$ cat config.mk
export PLATFORM = ihp-sg13g2
export DESIGN_NAME = serial_rx_frame_ctrl
export DESIGN_NICKNAME = d
export VERILOG_FILES = /design/src/rtl/serial_rx_pkg.sv /design/src/rtl/serial_rx_sync.sv /design/src/rtl/serial_rx_frame_ctrl.sv
export SDC_FILE = /design/constraint.sdc
export NUM_CORES = 1
export LEC_CHECK = 0
export ABC_AREA = 0
export BUFFER_PORTS_ARGS = -buffer_cell sg13g2_buf_4
export CAP_MARGIN = 40
export CORE_MARGIN = 20
export CORE_UTILIZATION = 59
export CTS_BUF_LIST = sg13g2_buf_4
export DETAILED_ROUTE_END_ITERATION = 6
export HOLD_SLACK_MARGIN = 0.08
export PLACE_DENSITY = 0.82
export SYNTH_ARGS = -nofsm -noshare
export SYNTH_HDL_FRONTEND = slang
export SYNTH_SLANG_ARGS = --single-unit
$ cat constraint.sdc
create_clock -name clk -period 1.5 [get_ports clk]
set_input_delay 0.075 -clock clk [delete_from_list [all_inputs] [get_ports clk]]
set_output_delay 0.075 -clock clk [all_outputs]
set_load 0.01 [all_outputs]
$ cat src/rtl/serial_rx_pkg.sv
// Shared constants, state encoding and frame payload for the odd-parity serial byte receiver.
package serial_rx_pkg;

   localparam int unsigned FRAME_BITS = 11;
   localparam int unsigned DATA_BITS  = 8;
   localparam logic        ODD_PARITY = 1'b1;

   localparam int unsigned ST_W = 3;
   typedef logic [ST_W-1:0] state_t;

   localparam state_t ST_IDLE   = 3'd0;
   localparam state_t ST_START  = 3'd1;
   localparam state_t ST_DATA   = 3'd2;
   localparam state_t ST_PARITY = 3'd3;
   localparam state_t ST_STOP   = 3'd4;
   localparam state_t ST_BREAK  = 3'd5;

   // Byte plus its error flags as handed to the consumer.
   typedef struct packed {
      logic [DATA_BITS-1:0] data;
      logic                 perr;
      logic                 ferr;
   } rx_frame_t;

   // High when the nine received bits do not XOR to the odd-parity value.
   function automatic logic parity_err(input logic [DATA_BITS-1:0] data, input logic par);
      return (^{data, par}) != ODD_PARITY;
   endfunction

endpackage

$ cat src/rtl/serial_rx_sync.sv
// Two-flop synchroniser for the asynchronous serial line; resets to the idle level.
module serial_rx_sync (
   input  logic clk,
   input  logic rst,
   input  logic d,
   output logic q
);

   logic [1:0] sync_q;

   always_ff @(posedge clk or negedge rst) begin
      if (!rst) begin
         sync_q <= 2'b11;
      end else begin
         sync_q <= {sync_q[0], d};
      end
   end

   assign q = sync_q[1];

endmodule

$ cat src/rtl/serial_rx_frame_ctrl.sv
// Oversampling frame controller: times and samples each bit at mid-bit, checks
// odd parity and stop bit, and delivers the byte over valid/ready with overrun detection.
module serial_rx_frame_ctrl
   import serial_rx_pkg::*;
#(
   parameter int unsigned CLKS_PER_BIT = 16,
   parameter int unsigned CNT_W        = $clog2(CLKS_PER_BIT)
) (
   input  logic                 clk,
   input  logic                 rst,
   input  logic                 i_data,
   output logic [DATA_BITS-1:0] o_byte,
   output logic                 o_valid,
   input  logic                 i_ready,
   output logic                 o_perr,
   output logic                 o_ferr,
   output logic                 o_overrun,
   output logic                 o_busy
);

   localparam int unsigned    IDX_W    = $clog2(FRAME_BITS);
   localparam logic [CNT_W-1:0] CNT_HALF = CNT_W'(CLKS_PER_BIT / 2 - 1);
   localparam logic [CNT_W-1:0] CNT_LAST = CNT_W'(CLKS_PER_BIT - 1);
   localparam logic [IDX_W-1:0] IDX_LAST = IDX_W'(DATA_BITS - 1);

   logic rx_s;

   serial_rx_sync u_sync (
      .clk (clk),
      .rst (rst),
      .d   (i_data),
      .q   (rx_s)
   );

   state_t               state_q,   state_d;
   logic [CNT_W-1:0]     cnt_q,     cnt_d;
   logic [IDX_W-1:0]     idx_q,     idx_d;
   logic [DATA_BITS-1:0] shift_q,   shift_d;
   logic                 par_q,     par_d;
   rx_frame_t            frame_q,   frame_d;
   logic                 valid_q,   valid_d;
   logic                 overrun_q, overrun_d;
   logic                 busy_q,    busy_d;
   logic                 bit_end;

   // State and datapath registers.
   always_ff @(posedge clk or negedge rst) begin
      if (!rst) begin
         state_q   <= ST_IDLE;
         cnt_q     <= '0;
         idx_q     <= '0;
         shift_q   <= '0;
         par_q     <= 1'b0;
         frame_q   <= '0;
         valid_q   <= 1'b0;
         overrun_q <= 1'b0;
         busy_q    <= 1'b0;
      end else begin
         state_q   <= state_d;
         cnt_q     <= cnt_d;
         idx_q     <= idx_d;
         shift_q   <= shift_d;
         par_q     <= par_d;
         frame_q   <= frame_d;
         valid_q   <= valid_d;
         overrun_q <= overrun_d;
         busy_q    <= busy_d;
      end
   end

   // Next-state, bit timing and delivery logic.
   always_comb begin
      state_d   = state_q;
      cnt_d     = cnt_q;
      idx_d     = idx_q;
      shift_d   = shift_q;
      par_d     = par_q;
      frame_d   = frame_q;
      valid_d   = valid_q;
      overrun_d = 1'b0;
      bit_end   = (cnt_q == CNT_LAST);

      if (valid_q && i_ready) begin
         valid_d = 1'b0;
      end

      case (state_q)
         ST_IDLE: begin
            if (!rx_s) begin
               state_d = ST_START;
               cnt_d   = '0;
            end
         end

         // Confirm the start bit at its midpoint; a high line here is a glitch.
         ST_START: begin
            if (cnt_q == CNT_HALF) begin
               cnt_d   = '0;
               idx_d   = '0;
               state_d = rx_s ? ST_IDLE : ST_DATA;
            end else begin
               cnt_d = cnt_q + CNT_W'(1);
            end
         end

         ST_DATA: begin
            if (bit_end) begin
               shift_d = {rx_s, shift_q[DATA_BITS-1:1]};
               cnt_d   = '0;
               idx_d   = idx_q + IDX_W'(1);
               if (idx_q == IDX_LAST) begin
                  state_d = ST_PARITY;
               end
            end else begin
               cnt_d = cnt_q + CNT_W'(1);
            end
         end

         ST_PARITY: begin
            if (bit_end) begin
               par_d   = rx_s;
               cnt_d   = '0;
               idx_d   = idx_q + IDX_W'(1);
               state_d = ST_STOP;
            end else begin
               cnt_d = cnt_q + CNT_W'(1);
            end
         end

         // Leaving at mid-stop-bit lets a back-to-back start bit be caught.
         ST_STOP: begin
            if (bit_end) begin
               cnt_d = '0;
               if (!valid_q || i_ready) begin
                  frame_d.data = shift_q;
                  frame_d.perr = parity_err(shift_q, par_q);
                  frame_d.ferr = !rx_s;
                  valid_d      = 1'b1;
               end else begin
                  overrun_d = 1'b1;
               end
               state_d = rx_s ? ST_IDLE : ST_BREAK;
            end else begin
               cnt_d = cnt_q + CNT_W'(1);
            end
         end

         ST_BREAK: begin
            if (rx_s) begin
               state_d = ST_IDLE;
            end
         end

         default: begin
            state_d = ST_IDLE;
         end
      endcase

      busy_d = (state_d != ST_IDLE);
   end

   assign o_byte    = frame_q.data;
   assign o_perr    = frame_q.perr;
   assign o_ferr    = frame_q.ferr;
   assign o_valid   = valid_q;
   assign o_overrun = overrun_q;
   assign o_busy    = busy_q;

endmodule

==> results of run 1 <==
[worst max-delay path: stages (launching register included)]
cell and delay (ps):
dfrbpq_1 240, and4_1 230, and2_1 180, and2_1 260, mux2_1 210
[what timing repair did]
action,in CTS,in global routing
endpoints found under the hold margin,4,0
setup buffers,0,0
hold buffers,2,0
[state kept, by name (all words and copies together) (netlist names)]
signal         cells
cnt_q              4
idx_q              4
o_valid            1
o_perr             1
o_byte             8
par_q              1
o_busy             1
o_ferr             1
o_overrun          1
state_q            3
u_sync.sync_q      2
shift_q            8
[power by group through the flow]
stage	Combinational, mW	Sequential [mW]	Clock (mW)
2_1_floorplan	0.257	1.46	0
3_3_place_gp	0.321	1.48	0
3_5_place_dp	0.342	1.49	0
4_1_cts	0.348	1.47	0.452
5_1_grt	0.384	1.48	0.491
6_report	0.350	1.48	0.436
[layer usage]
layer / track usage [%] / wire (um) / vias up
Metal4: 0 / 120 / 0
Metal5: 0 / 0 / -
Metal1: - / - / 624
Metal2: 13.2 / 2230 / 524
Metal3: 8.76 / 2070 / 23
[final cells by class]
cell class | count | share of cell area, %
clock inverters | 5 | 0.796
flip-flops and latches | 35 | 50.1
multi-input cells | 102 | 34.2
repair buffers | 28 | 9.92
clock buffers | 9 | 3.82
inverters | 7 | 1.11
[logic make-up after synthesis]
kind of cell              after synthesis
and+or+nand+nor                        46
DFF                                    35
xor gates and xnor gates                8
buffers and inverters                  13
AOI/OAI and AO/OA                      28
muxes                                  20
[final timing paths]
check	start	to	cells past startpoint
max	cnt_q[3]	shift_q[0]	4
min	i_ready	o_overrun	3
max reg2reg	cnt_q[3]	shift_q[0]	4
min reg2reg	u_sync.sync_q[0]	u_sync.sync_q[1]	0
max in group asynchronous	rst	idx_q[1]	3
min in group asynchronous	rst	o_byte[2]	2
[cell usage after synthesis (all sizes together) (4+ instances only)]
library cell	instances	share of area [%]
dfrbpq	35	57
xnor2	6	2.9
buf	6	2.4
nor3	4	1.5
and2	5	1.5
nand2	11	2.8
inv	7	1.3
mux2	20	12
o21ai	15	4.5
nor2	10	2.4
nand2b	4	1.2
a21oi	9	2.7
[per-stage QoR]
stage | util, % | hold WS, ps
6_report | 70.8 | 98.0
4_1_cts | 70.8 | 85.8
3_5_place_dp | 66.8 | 191
3_3_place_gp | 66.8 | 186
2_1_floorplan | - | 126
5_1_grt | 70.8 | 83.9
==> qor.csv, run 1 <==
stage;metric;value;unit
detailed_routing;wl_per_cell;23.8;um
pwr;p_leak;113;nW
setup_path;crit_type;reg2reg;
cts;clk_latency;220;ps
place;dp.cells;170;
timing;fin_setup_tns;0;ps
synthesis;syn-num-nets;154;
setup_path;end_kind;register;
synthesis;synth.distinct_cells;31;
final_layout;register_area;0.00171;mm2
floorplan;core.rowCount;18;
final_layout;fill_cells;203;
timing;tightestPinTransition;244;ps
place;routabilityCongestion;0.492;
cts;ctsRootBufferMaster;buf_4;
cts;clockBufferDepth;2;
final_layout;area_delta_synth_final;14.2;%
pwr;switching_share;21.2;%
timing;relSlewSlack;90.3;%
synthesis;synth-seq-cells;35;
global_route;grt_max_degree;9;
cts;clock_sinks;35;
synthesis;synth-simple-area-share;13.9;%
cts;clk_pin_slew;40;ps
cts;numCtsBuffers;9;
global_route;grt_usage;5.34;%
final_layout;drive_gt1_share;16.1;%
floorplan;die-area;0.0124;mm2
detailed_routing;ant_nets;0;
final_layout;mostFrequentLayoutCell;dfrbpq_1;
place;dp_hpwl;3350;um
place;dp_slack;270;ps
setup_path;crit_path_max_fanout;8;
pwr;finalPower;2.26;mW
synthesis;synth_compound_area_share;9.03;%
setup_path;r2r_slack;260;ps
detailed_routing;drt_wl_total;4420;um
final_layout;antenna_cells;0;
pwr;power.density;662;mW/mm2
synthesis;yosysWarnings;1;
synthesis;synth-main-ff-cell;dfrbpq_1;
synthesis;yosysSeqAreaShare;57.3;%
timing;min_period_over_period;82.7;%
timing;fin_skew;4.44;ps
timing;grt_setup_unrepaired;no;
pwr;sequentialPowerShare;65.2;%
pwr;max-vdd-ir-drop;3.62;mV
global_route;antenna_found_initial;0;
status;status;completed;
min_path;hold_path_class;in2reg;
timing;max_freq;0.806;GHz
timing;slew_viol_final;0;
timing;period_minus_slack;1240;ps
synthesis;synthMuxAreaShare;12.2;%
cts;cts_max_level;3;
pwr;clkPwrFrac;19.3;%
floorplan;die_x;111;um
floorplan;ios;17;
final_layout;nets;187;
global_route;gr-total-overflow;0;
floorplan;start_util;61.9;%
place;port_buffers;16;
final_layout;multi_input_area;0.00117;mm2
detailed_routing;routed_via_density;6.30;
place;place_area;0.00323;mm2
detailed_routing;first_pass_iters;4;
timing;drv_fanout;0;
cts;cts_resized;0;
pwr;p_int;1.78;mW
final_layout;fin_area;0.00342;mm2
synthesis;synth_comb_area_leader;simple AND/OR/NAND/NOR gates;
detailed_routing;drc;0;
setup_path;cp.required;1600;ps
detailed_routing;vias;1171;
global_route;grt_pass1_vias;1195;
timing;finalHoldViolations;0;
pwr;p_comb_share;15.5;%
floorplan;core;0.00483;mm2
final_layout;final_cell_mix;dfrbpq_1, buf_4, mux2_1;
pwr;p_sw;480;uW
synthesis;synth_area_per_cell;20.0;um2
synthesis;synth_area;0.00299;mm2
timing;final.setup.worst_slack;259;ps
timing;setup_viol;0;
synthesis;yosys.area_share.xor_xnor;3.88;%
floorplan;dieHeight;111;um
run;max_cap_viol_count;0;
setup_path;cp.arrival;1340;ps
floorplan;taps;0;
cts;cts_tree;built;
final_layout;finalNonFillerCells;186;
synthesis;syn_inst;150;
setup_path;startpoint_type;register;
global_route;grt_first_pass_wirelength;7130;um
detailed_routing;drtIter0Drc;168;
Power figures use the tool's default switching activity.
==> run 2, diff against run 1 <==
CORE_UTILIZATION = 53   (was 59)
PLACE_DENSITY = 0.78   (was 0.82)
clock period = 1 ns   (was 1.5 ns; I/O delays follow)
==> run 2 against run 1 <==
Against the previous run: the flow now finishes with violations (setup timing); hold slack improved by 98 ps; count of clock-buffer cells in the layout unchanged; clock skew increased by 0.94 ps; total power increased by 63%; combinational power increased by 140%; first-iteration DRC count decreased by 58%.
==> qor.csv, run 2 (same netlist as run 1, synthesis figures left out) <==
stage;metric;value;unit
pwr;switching_share;21.7;%
pwr;power.density;971;mW/mm2
place;port_buffers;16;
setup_path;crit_path_max_fanout;5;
place;dp_hpwl;3550;um
final_layout;antenna_cells;0;
detailed_routing;drt_wl_total;4900;um
global_route;grt_usage;5.50;%
timing;fin_setup_tns;-14.0;ps
cts;numCtsBuffers;9;
timing;tightestPinTransition;212;ps
setup_path;r2r_slack;-10;ps
global_route;gr-total-overflow;0;
cts;clk_latency;220;ps
timing;slew_viol_final;0;
detailed_routing;drtIter0Drc;71;
setup_path;crit_type;reg2reg;
cts;clk_pin_slew;40;ps
detailed_routing;routed_via_density;5.94;
final_layout;final_cell_mix;dfrbpq_1, buf_4, buf_1;
pwr;p_leak;130;nW
detailed_routing;wl_per_cell;22.4;um
status;status;complete, but fails checks;
detailed_routing;ant_nets;0;
pwr;p_comb_share;22.3;%
final_layout;final_util;70.8;%
pwr;finalPower;3.70;mW
floorplan;start_util;55.7;%
place;dp_slack;22.3;ps
pwr;p_sw;802;uW
timing;finalHoldViolations;0;
floorplan;dieHeight;115;um
floorplan;die_x;115;um
floorplan;core.rowCount;19;
run;max_cap_viol_count;0;
pwr;sequentialPowerShare;59.3;%
detailed_routing;first_pass_iters;4;
floorplan;core;0.00538;mm2
final_layout;nets;218;
timing;max_freq;0.989;GHz
timing;min_period_over_period;101;%
final_layout;drive_gt1_share;26.0;%
timing;fin_skew;5.38;ps
detailed_routing;vias;1300;
global_route;grt_max_degree;9;
place;routabilityCongestion;0.475;
final_layout;mostFrequentLayoutCell;dfrbpq_1;
place;place_area;0.00343;mm2
global_route;grt_first_pass_wirelength;7710;um
timing;drv_fanout;0;
timing;setup_viol;2;
global_route;grt_pass1_vias;1290;
final_layout;area_delta_synth_final;27.2;%
final_layout;fill_cells;222;
cts;cts_tree;built;
pwr;p_int;2.90;mW
setup_path;cp.arrival;1110;ps
min_path;hold_path_class;reg2reg;
pwr;max-vdd-ir-drop;10.8;mV
status;violations;setup timing;
floorplan;die-area;0.0133;mm2
setup_path;end_kind;register;
cts;clockBufferDepth;2;
cts;ctsRootBufferMaster;buf_4;
final_layout;fin_area;0.00381;mm2
floorplan;taps;0;
pwr;clkPwrFrac;18.4;%
timing;relSlewSlack;91.5;%
cts;clock_sinks;35;
timing;final.setup.worst_slack;-10.7;ps
cts;cts_max_level;3;
timing;grt_setup_unrepaired;yes;
setup_path;cp.required;1100;ps
setup_path;startpoint_type;register;
detailed_routing;drc;0;
timing;period_minus_slack;1010;ps
floorplan;ios;17;
global_route;antenna_found_initial;0;
[run 2: cell count changes in the layout (fill, tap and decap cells not counted), moves of 2 or more]
| cell | delta |
|---|---|
| buf_8 | +5 |
| buf_4 | +3 |
| buf_1 | +12 |
| buf_2 | +10 |
| dfrbpq_1 | -6 |
| dfrbpq_2 | +6 |
| inv_1 | +2 |
[run 2: area by class of cell]
cell class	count	area, um2	share of cell area (%)
repair buffers	59	695	18.2
flip-flops and latches	35	1730	45.3
multi-input cells	102	1180	31.0
clock inverters	7	38.1	1.00
inverters	7	38.1	1.00
clock buffers	9	131	3.43
[run 2: metrics by stage]
stage | hold WS (ps) | std cells
floorplan | 101 | 150
global placement | 175 | 190
finish | 196 | 219
global route | 205 | 219
detailed placement | 176 | 190
CTS | 197 | 209
[run 2: power groups by stage]
stage	registers [mW]	clock network, mW	logic (mW)
global placement	2.19	0	0.623
finish	2.19	0.681	0.823
detailed placement	2.19	0	0.656
CTS	2.17	0.700	0.669
global route	2.20	0.748	0.903
floorplan	2.21	0	0.387
[run 2: final timing paths]
path	end	from	cells after the start
max in group asynchronous	o_perr	rst	4
hold reg to reg	u_sync.sync_q[1]	u_sync.sync_q[0]	0
hold / removal	u_sync.sync_q[1]	u_sync.sync_q[0]	0
setup / recovery	o_byte[7]	cnt_q[2]	6
setup reg to reg	o_byte[7]	cnt_q[2]	6
min in group asynchronous	shift_q[0]	rst	2
[run 2: timing repair]
item,4_1_cts,5_1_grt
setup endpoints to repair,1,27
pin swaps,1,13
endpoints found under the hold margin,6,0
hold buffers,3,0
resized for setup,0,17
setup buffers,0,10
[run 2: worst max-delay path, cell delays in order (launching register included)]
cell and delay (ps):
dfrbpq_2 200, nand4_1 130, buf_4 110, nor3_2 100, nand2_2 100, buf_4 110
mux2_2 140
[run 2: per-layer routing]
layer | vias to the layer above | GRT usage (%) | routed length (um)
Metal1 | 684 | - | -
Metal2 | 583 | 14.2 | 2590
Metal3 | 33 | 8.46 | 2160
Metal4 | 0 | 0 | 141
Metal5 | - | 0 | 0
==> run 3, diff against run 2 <==
CELL_PAD_IN_SITES_DETAIL_PLACEMENT = 1   (was unset)
CELL_PAD_IN_SITES_GLOBAL_PLACEMENT = 2   (was unset)
CORE_ASPECT_RATIO = 0.6   (was unset)
CORE_UTILIZATION = 38   (was 53)
PLACE_DENSITY = unset   (was 0.78)
PLACE_DENSITY_LB_ADDON = 0.1   (was unset)
==> run 3 against run 2 <==
Against the previous run: the flow still finishes with violations (setup timing); first-iteration DRC count is 9.9% lower; clock skew about the same; hold slack gained 1.8 ps; design area rose by 3.3%; flip-flop and latch count did not move; core utilization shrank 17 points; non-clock buffer count grew 6; highest routed layer unchanged; critical endpoint is now shift_q[5]; sequential power barely moved; register-to-register slack worse by 20 ps; total power rose by 3.5%; critical path depth is 1 lower; clock power is 2% higher.
==> qor.csv, run 3 (same netlist as run 1, synthesis figures left out) <==
stage;metric;value;unit
status;status;complete, but fails checks;
status;violations;setup timing;
setup_path;cp.required;1110;ps
final_layout;drive_gt1_share;27.1;%
timing;relSlewSlack;91.2;%
final_layout;area_delta_synth_final;31.5;%
setup_path;end_kind;register;
pwr;max-vdd-ir-drop;11.7;mV
cts;cts_tree;built;
timing;drv_fanout;0;
final_layout;nets;224;
cts;clock_sinks;35;
floorplan;start_util;40.8;%
cts;clockBufferDepth;2;
setup_path;crit_path_max_fanout;8;
detailed_routing;first_pass_iters;4;
timing;finalHoldWorstSlack;197;ps
setup_path;path_cells;and4_1 -> and2_2 -> and2_1 -> buf_8 -> mux2_1;
detailed_routing;drtIter0Drc;64;
global_route;grt_pass1_vias;1429;
min_path;hold_path_startpoint;u_sync.sync_q[0];
timing;tightestPinTransition;219;ps
global_route;gr-usage-metal3;8.82;%
cts;cts_max_level;3;
global_route;grt_max_degree;9;
floorplan;core.rowCount;17;
detailed_routing;routed_via_density;5.77;
timing;slew_viol_final;0;
run;max_cap_viol_count;0;
floorplan;dieHeight;109;um
detailed_routing;routed-wl-metal3;2880;um
detailed_routing;wl_per_cell;25.8;um
floorplan;core;0.00734;mm2
timing;setup_viol;13;
pwr;power.density;972;mW/mm2
cts;ctsRootBufferMaster;buf_4;
timing;min_period_over_period;103;%
timing;max_freq;0.966;GHz
timing;finalHoldViolations;0;
setup_path;cp.arrival;1140;ps
cts;clk_pin_slew;40;ps
setup_path;startpoint_type;register;
final_layout;fill_cells;470;
min_path;hold_path_class;reg2reg;
setup_path;critPathLaunch;cnt_q[2];
detailed_routing;drt-metal2-wl;2890;um
floorplan;taps;0;
place;port_buffers;16;
place;dp_hpwl;4230;um
final_layout;mostFrequentLayoutCell;dfrbpq_1;
final_layout;antenna_cells;0;
timing;grt_setup_unrepaired;yes;
setup_path;slowest_stage;dfrbpq_2;
floorplan;die-area;0.0168;mm2
floorplan;ios;17;
detailed_routing;ant_nets;0;
cts;numCtsBuffers;9;
timing;fin_skew;5.70;ps
global_route;antenna_found_initial;0;
setup_path;critPathTopFamily;simple AND/OR/NAND/NOR gates;
global_route;grt_usage;4.80;%
global_route;gr-total-overflow;0;
detailed_routing;dr_wl_metal4;35;um
setup_path;crit_type;reg2reg;
global_route;metal2_usage;10.5;%
setup_path;r2r-start;cnt_q[2];
detailed_routing;drt_wl_total;5800;um
floorplan;die_x;155;um
detailed_routing;drc;0;
final_layout;final_cell_mix;dfrbpq_1, buf_1, buf_4;
global_route;busiest_layer;Metal2;
setup_path;worst-path-buf-inv;1;
setup_path;slowest_delay;210;ps
global_route;grtUsagemetal4;0;%
final_layout;multi_input_area;0.00120;mm2
timing;fin_setup_tns;-293;ps
global_route;grt_first_pass_wirelength;8990;um
detailed_routing;vias;1298;
pwr;p_leak;221;nW
cts;clk_latency;220;ps
place;routabilityCongestion;0.478;
timing;final.setup.worst_slack;-34.7;ps
final_layout;register_area;0.00173;mm2
timing;period_minus_slack;1030;ps
run 3: cell types whose count changed in the layout (fill, tap and decap cells not counted), sizes merged:
cell,previous run,this run
buf,65,71
run 3: timing repair:
item	in CTS	in global routing
setup buffers	7	8
pin swaps	9	17
gates resized for setup	7	20
endpoints found under the hold margin	5	0
setup endpoints to repair	19	28
hold buffers	3	0
run 3: area by class of cell:
| type | count | share of cell area (%) |
|---|---|---|
| Clock buffer | 9 | 3.32 |
| Inverter | 7 | 0.968 |
| Multi-Input combinational cell | 102 | 30.5 |
| Clock inverter | 7 | 0.968 |
| Timing Repair Buffer | 65 | 20.3 |
| Sequential cell | 35 | 43.9 |
run 3: final timing paths:
kind	cells after the start	slack [ps]	endpoint
max in group asynchronous	3	310	idx_q[0]
worst min-delay path	0	200	u_sync.sync_q[1]
worst max-delay path	5	-30	shift_q[5]
worst min register to register	0	200	u_sync.sync_q[1]
min in group asynchronous	2	400	o_byte[4]
worst max register to register	5	-30	shift_q[5]
run 3: worst reg2reg max path: cells and delay by family, from the launching register on:
kind	cells	stage delay, ps
simple gates	3	450
mux	1	160
buf+inv	1	90
flops	1	210
run 3: metrics by stage:
step / cell area (um2) / util (%) / setup WS (ps) / power, mW / std cells
2_1_floorplan: 3010 / - / -29.4 / 2.59 / 150
5_1_grt: 3940 / 53.6 / -85.5 / 4.00 / 225
3_3_place_gp: 3440 / 46.9 / -39.7 / 2.84 / 191
3_5_place_dp: 3440 / 46.9 / -107 / 2.88 / 191
4_1_cts: 3750 / 51.0 / -25.7 / 3.61 / 217
6_report: 3940 / 53.6 / -34.7 / 3.83 / 225
run 3: report_power, final:
part	switching (mW)	internal, mW
sequential	0.0983	2.12
clock	0.344	0.351
combinational	0.420	0.495
run 3: per-layer routing:
metal / part of all wire (%) / vias up
Metal1: - / 694
Metal2: 50 / 594
Metal3: 50 / 10
Metal4: 0.60 / 0
Metal5: 0 / -
